===== src/rtl/mem_access_unit.sv =====
// mem_access_unit: load/store controller between the MEM stage and a
// word-wide, little-endian data memory. Sub-word stores are done as
// read-modify-write; misaligned, out-of-range and illegal-size requests
// complete with err and never touch memory.

// One byte lane of the store merge: keeps the old byte or takes the
// matching byte of the store data, depending on size and offset.
module mem_access_lane #(
    parameter int LANE = 0
) (
    input  logic [7:0]  old_byte,
    input  logic [31:0] wdata,
    input  logic [1:0]  size,
    input  logic [1:0]  offset,
    output logic [7:0]  new_byte
);
    localparam logic [1:0] LID = LANE[1:0];

    // select between the buffered byte and the store byte for this lane
    always_comb begin
        new_byte = old_byte;
        case (size)
            2'b00:   if (offset == LID)       new_byte = wdata[7:0];
            2'b01:   if (offset[1] == LID[1]) new_byte = wdata[8*(LANE%2) +: 8];
            2'b10:                            new_byte = wdata[8*LANE +: 8];
            default: new_byte = old_byte;
        endcase
    end
endmodule

module mem_access_unit #(
    parameter int MEM_BYTES = 128
) (
    input  logic        clk,
    input  logic        reset,
    input  logic        req,
    input  logic        we,
    input  logic [1:0]  size,
    input  logic        sext,
    input  logic [31:0] addr,
    input  logic [31:0] wdata,
    output logic        ready,
    output logic        done,
    output logic        err,
    output logic [31:0] rdata,
    output logic [31:0] mem_addr,
    output logic [31:0] mem_writeData,
    output logic        mem_writeMem,
    input  logic [31:0] mem_data
);
    localparam int NUM_LANES = 4;

    typedef enum logic [1:0] {IDLE, ACCESS, WRITE, RESP} state_t;

    state_t      state, state_nx;
    logic        we_q, sext_q, err_q;
    logic [1:0]  size_q;
    logic [31:0] addr_q, wdata_q, buf_q;
    logic [2:0]  nbytes;
    logic [32:0] end_addr;
    logic        req_err;
    logic [31:0] shifted, load_val;
    logic [NUM_LANES-1:0][7:0] merged;

    // request validity: size, alignment and a 33-bit range check so that
    // addresses near the top of the 32-bit space cannot wrap into range
    always_comb begin
        case (size)
            2'b00:   nbytes = 3'd1;
            2'b01:   nbytes = 3'd2;
            2'b10:   nbytes = 3'd4;
            default: nbytes = 3'd0;
        endcase
        end_addr = {1'b0, addr} + 33'(nbytes);
        req_err  = (size == 2'b11)
                 | ((size == 2'b01) & addr[0])
                 | ((size == 2'b10) & (addr[1:0] != 2'b00))
                 | (end_addr > 33'(MEM_BYTES));
    end

    // load extraction straight from the memory word read in ACCESS
    always_comb begin
        shifted  = '0;
        load_val = '0;
        case (size_q)
            2'b00: begin
                shifted  = mem_data >> {addr_q[1:0], 3'b000};
                load_val = {{24{sext_q & shifted[7]}}, shifted[7:0]};
            end
            2'b01: begin
                shifted  = mem_data >> {addr_q[1], 4'b0000};
                load_val = {{16{sext_q & shifted[15]}}, shifted[15:0]};
            end
            default: load_val = mem_data;
        endcase
    end

    // store merge: one lane instance per byte of the buffered word
    for (genvar l = 0; l < NUM_LANES; l++) begin : g_lane
        mem_access_lane #(.LANE(l)) u_lane (
            .old_byte (buf_q[8*l +: 8]),
            .wdata    (wdata_q),
            .size     (size_q),
            .offset   (addr_q[1:0]),
            .new_byte (merged[l])
        );
    end

    assign mem_addr      = {addr_q[31:2], 2'b00};
    assign mem_writeData = (state == WRITE) ? merged : '0;
    assign err           = done & err_q;

    // state register
    always_ff @(posedge clk or posedge reset) begin
        if (reset) state <= IDLE;
        else       state <= state_nx;
    end

    // next state and state-decoded handshake / write strobe
    always_comb begin
        state_nx     = state;
        ready        = 1'b0;
        done         = 1'b0;
        mem_writeMem = 1'b0;
        case (state)
            IDLE: begin
                ready = 1'b1;
                if (req) state_nx = req_err ? RESP : ACCESS;
            end
            ACCESS: state_nx = we_q ? WRITE : RESP;
            WRITE: begin
                mem_writeMem = 1'b1;
                state_nx     = RESP;
            end
            RESP: begin
                done     = 1'b1;
                state_nx = IDLE;
            end
            default: state_nx = IDLE;
        endcase
    end

    // request latch, read buffer, and response registers
    always_ff @(posedge clk or posedge reset) begin
        if (reset) begin
            we_q    <= 1'b0;
            sext_q  <= 1'b0;
            size_q  <= 2'b00;
            addr_q  <= '0;
            wdata_q <= '0;
            buf_q   <= '0;
            err_q   <= 1'b0;
            rdata   <= '0;
        end else begin
            case (state)
                IDLE: if (req) begin
                    we_q    <= we;
                    sext_q  <= sext;
                    size_q  <= size;
                    addr_q  <= addr;
                    wdata_q <= wdata;
                    err_q   <= req_err;
                    if (req_err) rdata <= '0;
                end
                ACCESS: begin
                    buf_q <= mem_data;
                    if (!we_q) rdata <= load_val;
                end
                WRITE: rdata <= '0;
                default: ;
            endcase
        end
    end
endmodule


===== config.mk =====
export PLATFORM = asap7
export DESIGN_NAME = mem_access_unit
export DESIGN_NICKNAME = d
export VERILOG_FILES = /design/src/rtl/mem_access_unit.sv
export SDC_FILE = /design/constraint.sdc
export NUM_CORES = 1
export LEC_CHECK = 0
export ABC_AREA = 1
export BUFFER_PORTS_ARGS = -buffer_cell BUFx2_ASAP7_75t_R
export CAP_MARGIN = 20
export CELL_PAD_IN_SITES_DETAIL_PLACEMENT = 2
export CELL_PAD_IN_SITES_GLOBAL_PLACEMENT = 2
export CORE_UTILIZATION = 39
export CORNER = TC
export CTS_BUF_LIST = BUFx16f_ASAP7_75t_R
export DETAILED_ROUTE_END_ITERATION = 10
export PLACE_DENSITY = 0.93
export SYNTH_ARGS = -nofsm -noshare
export SYNTH_HDL_FRONTEND = slang
export SYNTH_SLANG_ARGS = --single-unit

===== constraint.sdc =====
# times in ps, capacitances in fF
create_clock -name clk -period 550 [get_ports clk]
set_clock_uncertainty 20 [all_clocks]
set_input_delay 0 -clock clk [delete_from_list [all_inputs] [get_ports clk]]
set_output_delay 0 -clock clk [all_outputs]
set_load 3 [all_outputs]

* Word level (Yosys, flattened, before mapping)
Index checks and enable logic that the tools add are counted. Widths: inputs -> output; s select.
Word-level totals: register bits after elaboration 135, input port bits 103, output and inout bits 100
Cells by class: $add $sub $neg 1, order comparisons 1, equality and inequality tests 14, shifts and indexed selects 2, multiplexer cells 26, bitwise gates (word level) 8, reduce and logical (&&, ||, !) cells 8
Operators by type and width (number):
- $mux 32 | 4
- $pmux 32 s3 | 1
- $pmux 8 s3 | 4
- $mux 8 | 8
- $pmux 32 s2 | 1
- $add 32x3->33 | 1
- $gt 33x8->1 const B | 1
- $shr 32x5->16 | 1
- $shr 32x5->8 | 1
- $eq 2x2->1 const B | 7
- $pmux 3 s3 | 1
- $eq 2x1->1 const B | 4
- $logic_not 2->1 | 4
- $pmux 2 s4 | 1
- $ne 2x2->1 const B | 3
- $and 1x1->1 | 5
- $mux 1 | 4
- $mux 2 | 2
- $reduce_and 4->1 | 1
- $or 1x1->1 | 3
- $reduce_bool 3->1 | 1
- $reduce_and 2->1 | 1
- $reduce_bool 2->1 | 1

* Depth between registers and ports, before layout
Gate-level depths: netlist of the first run.
depth after elaboration 8, gate-level depth with buffers 19, mapped depth without buffers 17

* Hierarchy
From an unflattened synthesis of the first run, not the netlist that was laid out.
Unflattened totals: cell total of the unflattened synthesis 1339, area total of the unflattened synthesis 162.144 um^2
By module, submodules not included:
- mem_access_unit | times used 1, cells an instance 1026, area an instance 127.560 um^2, seq. area each 51.176 um^2
- mem_access_lane (g_lane[2].u_lane) | times used 1, cells an instance 108, area an instance 11.751 um^2, seq. area each 0.000 um^2
- mem_access_lane (g_lane[3].u_lane) | times used 1, cells an instance 108, area an instance 11.737 um^2, seq. area each 0.000 um^2
- mem_access_lane (g_lane[1].u_lane) | times used 1, cells an instance 66, area an instance 6.809 um^2, seq. area each 0.000 um^2
- mem_access_lane (g_lane[0].u_lane) | times used 1, cells an instance 31, area an instance 4.287 um^2, seq. area each 0.000 um^2

* Least setup slack after synthesis of the first run
Ideal clock, no wire load.
kind input to register, start point input size[1], end point register rdata[3], library setup time 20.3 ps, arrival 352.9 ps, path slack 156.8 ps, stages 17, buffers on the path 2, cells stage by stage BUFx6f > NAND3x1 > INVx1 > OAI21x1 > NOR3x2 > NAND3x2 > OAI21x1 > NAND2x1 > NOR2x1 > NAND2x1 > NOR2x1 > NAND2x1 > NOR2x1 > NAND3x2 > BUFx6f > AOI21x1 > NOR2x2
On the way: longest elaborated chain between the ends 7, elaborated cells between the ends (all ways) 14, those cells by class add/sub: 1; order compare: 1; eq/ne: 4; mux: 1; bitwise: 5; reduce/logical: 2
Ends and longest elaborated chain:
- from (decl) | RTL line 38 | input logic [1:0] size,
- $eq 2x2->1 (tied with other cells) | RTL line 68, 77
- $pmux 3 s3 / $and 1x1->1 (equally long branches) | RTL line 68, 76
- $add 32x3->33 / $or 1x1->1 (equally long branches) | RTL line 74, 76
- $gt 33x8->1 / $or 1x1->1 (equally long branches) | RTL line 78, 77
- $or 1x1->1 * | RTL line 78 | | (end_addr > 33'(MEM_BYTES));
- $ne 2x2->1 (no line) *
- $reduce_and 4->1 (no line) *
- to (signal assigned) | RTL line 167 | if (!we_q) rdata <= load_val;
- to (decl) | RTL line 45 | output logic [31:0] rdata,
Mark *: on every way between the ends. The rest lies on a longest branch, timed or not. A chain may end at the register's enable or synchronous reset.

* Final worst setup path of the first run
start point register size_q[0], end point output mem_writeData[24]
On the way: longest elaborated chain between the ends 3, elaborated cells between the ends (all ways) 5, those cells by class eq/ne: 2; mux: 2; reduce/logical: 1
Ends and longest elaborated chain:
- from (decl) | RTL line 57 | logic [1:0] size_q;
- from (signal assigned) | RTL line 159 | size_q <= size;
- $eq 2x2->1 (tied with other cells) | RTL line 22 | case (size)
- $pmux 8 s3 * | RTL line 22
- $mux 32 * | RTL line 110 | assign mem_writeData = (state == WRITE) ? merged : '0;
- to (decl) | RTL line 47 | output logic [31:0] mem_writeData,
Marked as above.

==> results of run 1 <==
synth_stat cells, types with 2 or more instances:
| cell type | instances | area (sq um) |
|---|---|---|
| AND2x2 | 36 | 3.15 |
| AOI21x1 | 62 | 7.23 |
| NOR2x1 | 149 | 13.0 |
| NOR2x2 | 33 | 4.81 |
| DFFASRHQNx1 | 135 | 51.2 |
| BUFx2 | 77 | 5.61 |
| NAND3x1 | 15 | 2.41 |
| NOR3x1 | 16 | 2.57 |
| XNOR2x2 | 2 | 0.321 |
| NAND3x2 | 2 | 0.583 |
| INVx1 | 176 | 7.70 |
| OA211x2 | 4 | 0.467 |
| AND4x1 | 6 | 0.612 |
| NAND2x2 | 2 | 0.292 |
| BUFx6f | 7 | 1.02 |
| BUFx3 | 2 | 0.175 |
| OAI21x1 | 13 | 1.52 |
| AO21x1 | 148 | 12.9 |
| OR3x1 | 2 | 0.175 |
| AO32x1 | 18 | 2.10 |
| OA21x2 | 43 | 4.39 |
| XOR2x2 | 8 | 1.28 |
| AO22x1 | 8 | 1.05 |
| NAND2x1 | 25 | 2.19 |
| AND3x1 | 49 | 4.29 |
| OAI22x1 | 10 | 1.46 |
| AOI22x1 | 10 | 1.46 |
sequential cells by signal (all words and copies together), names as in the netlist:
signal and count:
wdata_q 32, addr_q 32, we_q 1, rdata 32, buf_q 32, err_q 1
state 2, sext_q 1, size_q 2
metrics by stage:
| step | total power (uW) | instance area (sq um) | util (%) | hold WS (ps) | setup slack [ps] |
|---|---|---|---|---|---|
| 3_5_place_dp | 1870 | 154 | 45.4 | 4.95 | 65.9 |
| 4_1_cts | 2380 | 183 | 53.8 | -17.1 | 100 |
| 3_3_place_gp | 1840 | 154 | 45.4 | 4.78 | 77.0 |
| 5_1_grt | 2560 | 186 | 54.7 | -7.45 | 60.8 |
| 2_1_floorplan | 1650 | 141 | - | -12.1 | 157 |
| 6_report | 2510 | 186 | 54.7 | -7.94 | 64.3 |
worst paths after layout:
check / from / to / slack [ps] / cells past startpoint
max in group asynchronous: reset / wdata_q[31]$_DFFE_PP0P_ / 358 / 6
setup / recovery: size_q[0]$_DFFE_PP0P_ / mem_writeData[24] / 64 / 7
min in group asynchronous: reset / buf_q[15]$_DFFE_PP0P_ / 24 / 5
hold reg to reg: rdata[19]$_DFFE_PP0P_ / rdata[19]$_DFFE_PP0P_ / 52 / 3
hold / removal: addr[0] / addr_q[0]$_DFFE_PP0P_ / -8 / 5
setup reg to reg: size_q[0]$_DFFE_PP0P_ / rdata[29]$_DFFE_PP0P_ / 142 / 7
placed cells by master (no fill, tap or decap), types with 4 or more instances in the layout:
cell         synthesis  final
AO21x1             148    148
OAI21x1             13     13
BUFx3                2      9
NAND3x1             15     15
INVx1              176    175
INVx4                1      5
AO22x1               8      8
BUFx16f              0     17
INVx2                1      5
OA211x2              4      4
NOR3x1              16     16
NOR2x2              33     33
NOR2x1             149    149
DFFASRHQNx1        135    135
OA21x2              43     43
BUFx6f               7      6
OAI22x1             10     10
AO32x1              18     18
AND2x2              36     36
AND3x1              49     49
BUFx2               77    541
TIEHIx1              1    135
XOR2x2               8      8
AOI21x1             62     62
NAND2x1             25     25
INVx5                0      5
AND4x1               6      6
AOI22x1             10     10
final cells by class:
cell class / count / area [sq um] / share of cell area (%)
Clock inverter: 15 / 1.47 / 0.792
Clock buffer: 17 / 5.45 / 2.93
Multi-Input combinational cell: 664 / 69.0 / 37.1
Sequential cell: 135 / 51.2 / 27.5
Tie cell: 137 / 5.99 / 3.22
Tap cell: 136 / 3.97 / 2.13
Timing Repair Buffer: 556 / 41.1 / 22.1
Inverter: 178 / 7.89 / 4.24
power by group through the flow:
| stage | combinational [uW] | clock, uW | sequential, uW |
|---|---|---|---|
| 2_1_floorplan | 1070 | 0 | 586 |
| 3_3_place_gp | 1240 | 0 | 606 |
| 3_5_place_dp | 1260 | 0 | 611 |
| 4_1_cts | 1400 | 373 | 608 |
| 5_1_grt | 1540 | 390 | 632 |
| 6_report | 1500 | 383 | 627 |
worst min-delay path: cells and delay by family:
kind | cells | cell delay [ps]
buffers and inverters | 4 | 75
AOI/OAI and AO/OA | 1 | 20
cell families after synthesis:
kind of cell	after synthesis	share of synthesized area, %
and+or+nand+nor	337	25.6
buffers and inverters	264	10.9
other	2	0.0648
AOI/OAI and AO/OA	316	24.2
DFF	135	37.9
xor gates and xnor gates	11	1.32
routing by layer:
metal / global-route usage, % / share of wire, % / vias up
M4: 3.54 / 8.4 / 197
M3: 38.0 / 58 / 1043
M2: 29.6 / 30 / 7614
M5: 4.01 / 3.7 / 2
M6: 0 / 0.016 / 2
M7: 0 / 0.065 / -
M1: - / - / 4528
==> metrics, run 1 <==
result of the run finished with violations; violated checks negative hold slack; fraction of final layout cells sized beyond drive strength 1 between 40% and 50%; Sw Share a little under half; primary flip-flop cell chosen by synthesis mapping DFFASRHQNx1; Sequential Power Share between 20% and 30%; post-route clock period utilization 88.3%; total length of routed wires ~6200 um; CP Cell Sequence INVx1, NOR2x1, INVx1, OAI22x1, AO21x1, OA21x2, BUFx2; DR WL M4 about 520 um; global routing usage summed across all routing layers between 15 and 20%; number of maximum-capacitance constraint violations 0; Worst Hold Margin -7.94 ps; number of standard cells in the final layout excluding fillers between 1.5k and 2k; Die Y-Extent 20.6 um; total standard cell area after synthesis 135 sq um; kind of end point of the critical path primary output; net count reported at finish approximately 1.8k; Yosys warning total 1; Max clock buf depth 2; setup repair after global routing missed its margin false; per-cell routed wire length ~3.4 um; number of top-level design ports approximately 200; clk sink count 135; Max H-tree Level 4; cell count after placement about 1.5k; fraction of registers with async set/reset between 90% and 100%; Psw 1170 uW; maximum number of pins on one net before global-route repair 99; final hold violation count 10; Final GP Congestion 0.559; clock latency reported for the late side of the worst-skew pair ~70 ps; number of storage elements in the synthesis netlist 135; Worst Path Max Fanout 20; reported leakage power about 0.13 uW; IO buf count 200; clock tree root buffer cell BUFx16f; largest stage delay on the critical path 98 ps; number of buffers inserted during clock tree synthesis 17; die boundary width a little over 20 um; part of the Yosys area used for sequential elements 37.9%; Internal Power approximately 1300 uW; Mapped Avg Cell Area between 0.1 and 0.15 sq um; part of the power in combinational logic 59.7%; post-cts gate resize count 0; transition time at the pin with the least slew margin about 250 ps; routed length on M3 around 3600 um; total global routing overflow 0; Std-Cell Rows 68; clock network fraction of design power between 10% and 20%; critical path's most frequent cell INVx1; accumulated negative setup slack 0 ps; cell type of the slowest stage on the worst timing path INVx1; antenna violation net count after detailed routing 0; Setup Buffers After CTS 0; Crit path max-delay family buffers and inverters; peak clock frequency supported by timing around 2.1 GHz; die footprint between 400 and 500 sq um; post-route DRC violation count 0; ratio of total power to cell area around 13,000 nW/um^2; worst hold path type primary input to flip-flop; number of iterations in the first detailed-routing pass 4; placed wire-length estimate after detailed placement about 3000 um; filler cell count in the final layout approximately 2.5k; number of distinct library cells after synthesis 34; P&R area growth vs syn 37.9%; hold bufs inserted after CTS 300; violation count after the first detailed-route iteration around 320; CP Data Arrival Time ~470 ps; buffers and inverters on the worst path 3; clock slew at the register clock pins of the worst setup and hold paths between 10 and 15 ps; Std-Cell Core Area between 300 and 400 sq um; antenna fix cells 0; time the worst path needs with I/O delays and setup 486 ps; Post-Syn Instances 1,065; IR drop worst, VDD 4780 uV; global-route wire length before repair 8090 um; TritonCTS clock tree done; number of global-route vias before repair 12.6k; CP Class flip-flop to primary output; final setup fails 0; max-slew violation count 0; vias about 13k; max_slew headroom between 20% and 30%; CP startpoint kind flip-flop; data required time at the worst endpoint between 500 and 600 ps; effective utilization at floorplan about two fifths; M2 routed wirelength after detailed routing 1850 um; Via-to-Cell Ratio about 7.3
No activity file was read; power rests on OpenSTA's default activity.
==> inputs of run 2 (changes only) <==
HOLD_SLACK_MARGIN = 12.0   (was default)
MAX_ROUTING_LAYER = M5   (was default)
==> run 2 against run 1 <==
Net effect:
- cell count grew 3.5%
- count of clock-buffer cells in the layout is the same
- sequential power is essentially flat
- critical path type is now primary input to flip-flop
- final area grew 2.5%
- utilization grew 1.4 points
- via count grew 4.5%
- die area is the same
- highest routed layer is now M5
- the flow now finishes without violations
- power grew 1.9%
- fmax shrank 3.1%
- sequential cell count is the same
==> metrics, run 2 (same netlist as run 1, synthesis figures left out) <==
Sequential Power Share 24.7% (-0.3 points); time the worst path needs with I/O delays and setup 501 ps (+15.7 ps); layer with the highest usage M3; CP Cell Sequence BUFx2, BUFx2, BUFx2, INVx2, NAND3x1, INVx1, OAI21x1, NOR3x2, NAND3x2, NOR3x1, NOR2x1, NOR2x1, NAND2x1, INVx1, NAND2x1, NOR2x1, NAND3x2, BUFx6f, AOI21x1, NOR2x2; number of buffers inserted during clock tree synthesis 17 (unchanged); Psw 1200 uW (+2.7%); fraction of final layout cells sized beyond drive strength 1 44.6% (+2.1 points); global-route M3 utilization 37.9% (about the same); Setup Buffers After CTS 0 (unchanged); net count reported at finish 1,857 (+3.6%); commonest non-fill, non-tap cell in the layout BUFx2; Pwr Total 2550 uW (+1.9%); Internal Power 1350 uW (+1.2%); violation count after the first detailed-route iteration 324 (+2.5%); vias 14.0k (+4.5%); global routing usage summed across all routing layers 20.4% (+4.7 points); part of the power in combinational logic 60.1% (+0.4 points); CP Class primary input to flip-flop; clock slew at the register clock pins of the worst setup and hold paths 12 ps (about the same); effective utilization at floorplan 39.7% (unchanged); reported leakage power 0.137 uW (+3.5%); Sw Share 47.0% (+0.37 points); final hold violation count 0 (-10); number of top-level design ports 203 (unchanged); cell type of the slowest stage on the worst timing path NAND3x2; P&R area growth vs syn 41.4%; buffers and inverters on the worst path 7 (+4); Std-Cell Core Area 340 sq um (unchanged); antenna fix cells 0 (unchanged); Std-Cell Rows 68 (unchanged); antenna violation net count after detailed routing 0 (unchanged); accumulated negative setup slack 0 ps (unchanged); top library cells by usage in the layout, fill and taps aside BUFx2 (607), INVx1 (175), NOR2x1 (149); worst hold path type primary input to flip-flop; number of iterations in the first detailed-routing pass 5 (+1); maximum number of pins on one net before global-route repair 99 (unchanged); TritonCTS clock tree done; IO buf count 200 (unchanged); Worst Path Max Fanout 15 (-25%); number of global-route vias before repair 12.6k (+0.19%); peak clock frequency supported by timing 1.99 GHz (-3.1%); placed wire-length estimate after detailed placement 3010 um (about the same); number of maximum-capacitance constraint violations 0 (unchanged); number of standard cells in the final layout excluding fillers 1,903 (+3.5%); grt M2 use 30.3% (+0.69 points); clock network fraction of design power 15.2% (about the same); clock tree root buffer cell BUFx16f; clock latency reported for the late side of the worst-skew pair 66 ps (-4 ps); Max clock buf depth 2 (unchanged); final design utilization 56.1% (+1.4 points); reg-to-reg critical path startpoint size_q[0]$_DFFE_PP0P_; post-route DRC violation count 0 (unchanged); die boundary width 20.6 um (unchanged); post-route clock period utilization 91.2% (+2.8 points); ratio of total power to cell area 13,400 nW/um^2 (-0.61%); total length of routed wires 6670 um (+8.3%); kind of end point of the critical path flip-flop; cell count after placement 1,464 (-0.068%); per-cell routed wire length 3.51 um (+4.6%); die footprint 424 sq um (unchanged); clk sink count 135 (unchanged); result of the run complete, no violations; Die Y-Extent 20.6 um (unchanged); global-route wire length before repair 8120 um (+0.45%); Max H-tree Level 4 (unchanged); final setup fails 0 (unchanged); IR drop worst, VDD 4720 uV (-1.1%); transition time at the pin with the least slew margin 273 ps (+19.1 ps); largest stage delay on the critical path 52 ps (-46 ps); critical hold path startpoint wdata[9]; CP Data Arrival Time 523 ps (+57 ps); CP startpoint kind primary input; setup repair after global routing missed its margin false; Via-to-Cell Ratio 7.35 (+0.92%); beginning of the critical path size[0]; Crit path max-delay family simple AND/OR/NAND/NOR gates; GR Layer Usage M4 3.09% (-0.46 points); data required time at the worst endpoint 572 ps (+42 ps); max_slew headroom 14.6% (-6.0 points); total global routing overflow 0 (unchanged); max-slew violation count 0 (unchanged); Final GP Congestion 0.621 (+11%)
-- run 2: cell types whose count changed in the layout (fill, tap and decap cells not counted) --
cell / before / now
INVx6: 0 / 1
INVx4: 5 / 6
BUFx3: 9 / 8
INVx5: 5 / 3
BUFx2: 541 / 607
-- run 2: worst paths after layout --
kind / endpoint / slack, ps / cells past startpoint
max in group asynchronous: buf_q[26]$_DFFE_PP0P_ / 354 / 6
min in group asynchronous: addr_q[29]$_DFFE_PP0P_ / 12 / 5
setup reg to reg: rdata[26]$_DFFE_PP0P_ / 158 / 7
setup / recovery: rdata[26]$_DFFE_PP0P_ / 49 / 20
hold reg to reg: rdata[23]$_DFFE_PP0P_ / 53 / 3
hold / removal: wdata_q[9]$_DFFE_PP0P_ / 5 / 6
-- run 2: timing repair --
item                      in CTS  in global routing
hold endpoints to repair     231                180
resized for setup              0                  0
hold buffers                 302                105
-- run 2: worst min-delay path: stages --
cell and delay (ps):
BUFx2 15, BUFx2 17, BUFx2 17, BUFx2 17, AO21x1 20, BUFx2 19
-- run 2: metrics by stage --
| step | hold slack, ps | setup slack [ps] | area, sq um |
|---|---|---|---|
| 6_report | 5.11 | 48.6 | 191 |
| 2_1_floorplan | -12.1 | 157 | 141 |
| 4_1_cts | -34.3 | 94.5 | 183 |
| 5_1_grt | 3.18 | 41.3 | 191 |
| 3_5_place_dp | 4.90 | 65.1 | 154 |
| 3_3_place_gp | 4.78 | 76.5 | 154 |
-- run 2: layout make-up --
class	count	area, sq um
clock buffers	17	5.45
well taps	136	3.97
inverters	178	7.89
flip-flops and latches	135	51.2
repair buffers	621	45.8
multi-input cells	664	69.0
tie cells	137	5.99
clock inverters	15	1.47
fillers	2590	149
-- run 2: power by group through the flow --
stage	Clock, uW	Combinational, uW	Sequential, uW
finish	388	1540	630
detailed placement	0	1260	610
global placement	0	1240	606
floorplan	0	1070	586
global route	395	1570	634
CTS	374	1410	608
-- run 2: layer usage --
metal  vias to the layer above  wire [um]
M1                        4660          -
M2                        7889       1950
M3                        1205       3780
M4                         233        580
M5                           0        357
M6                           0          0
M7                           -          0
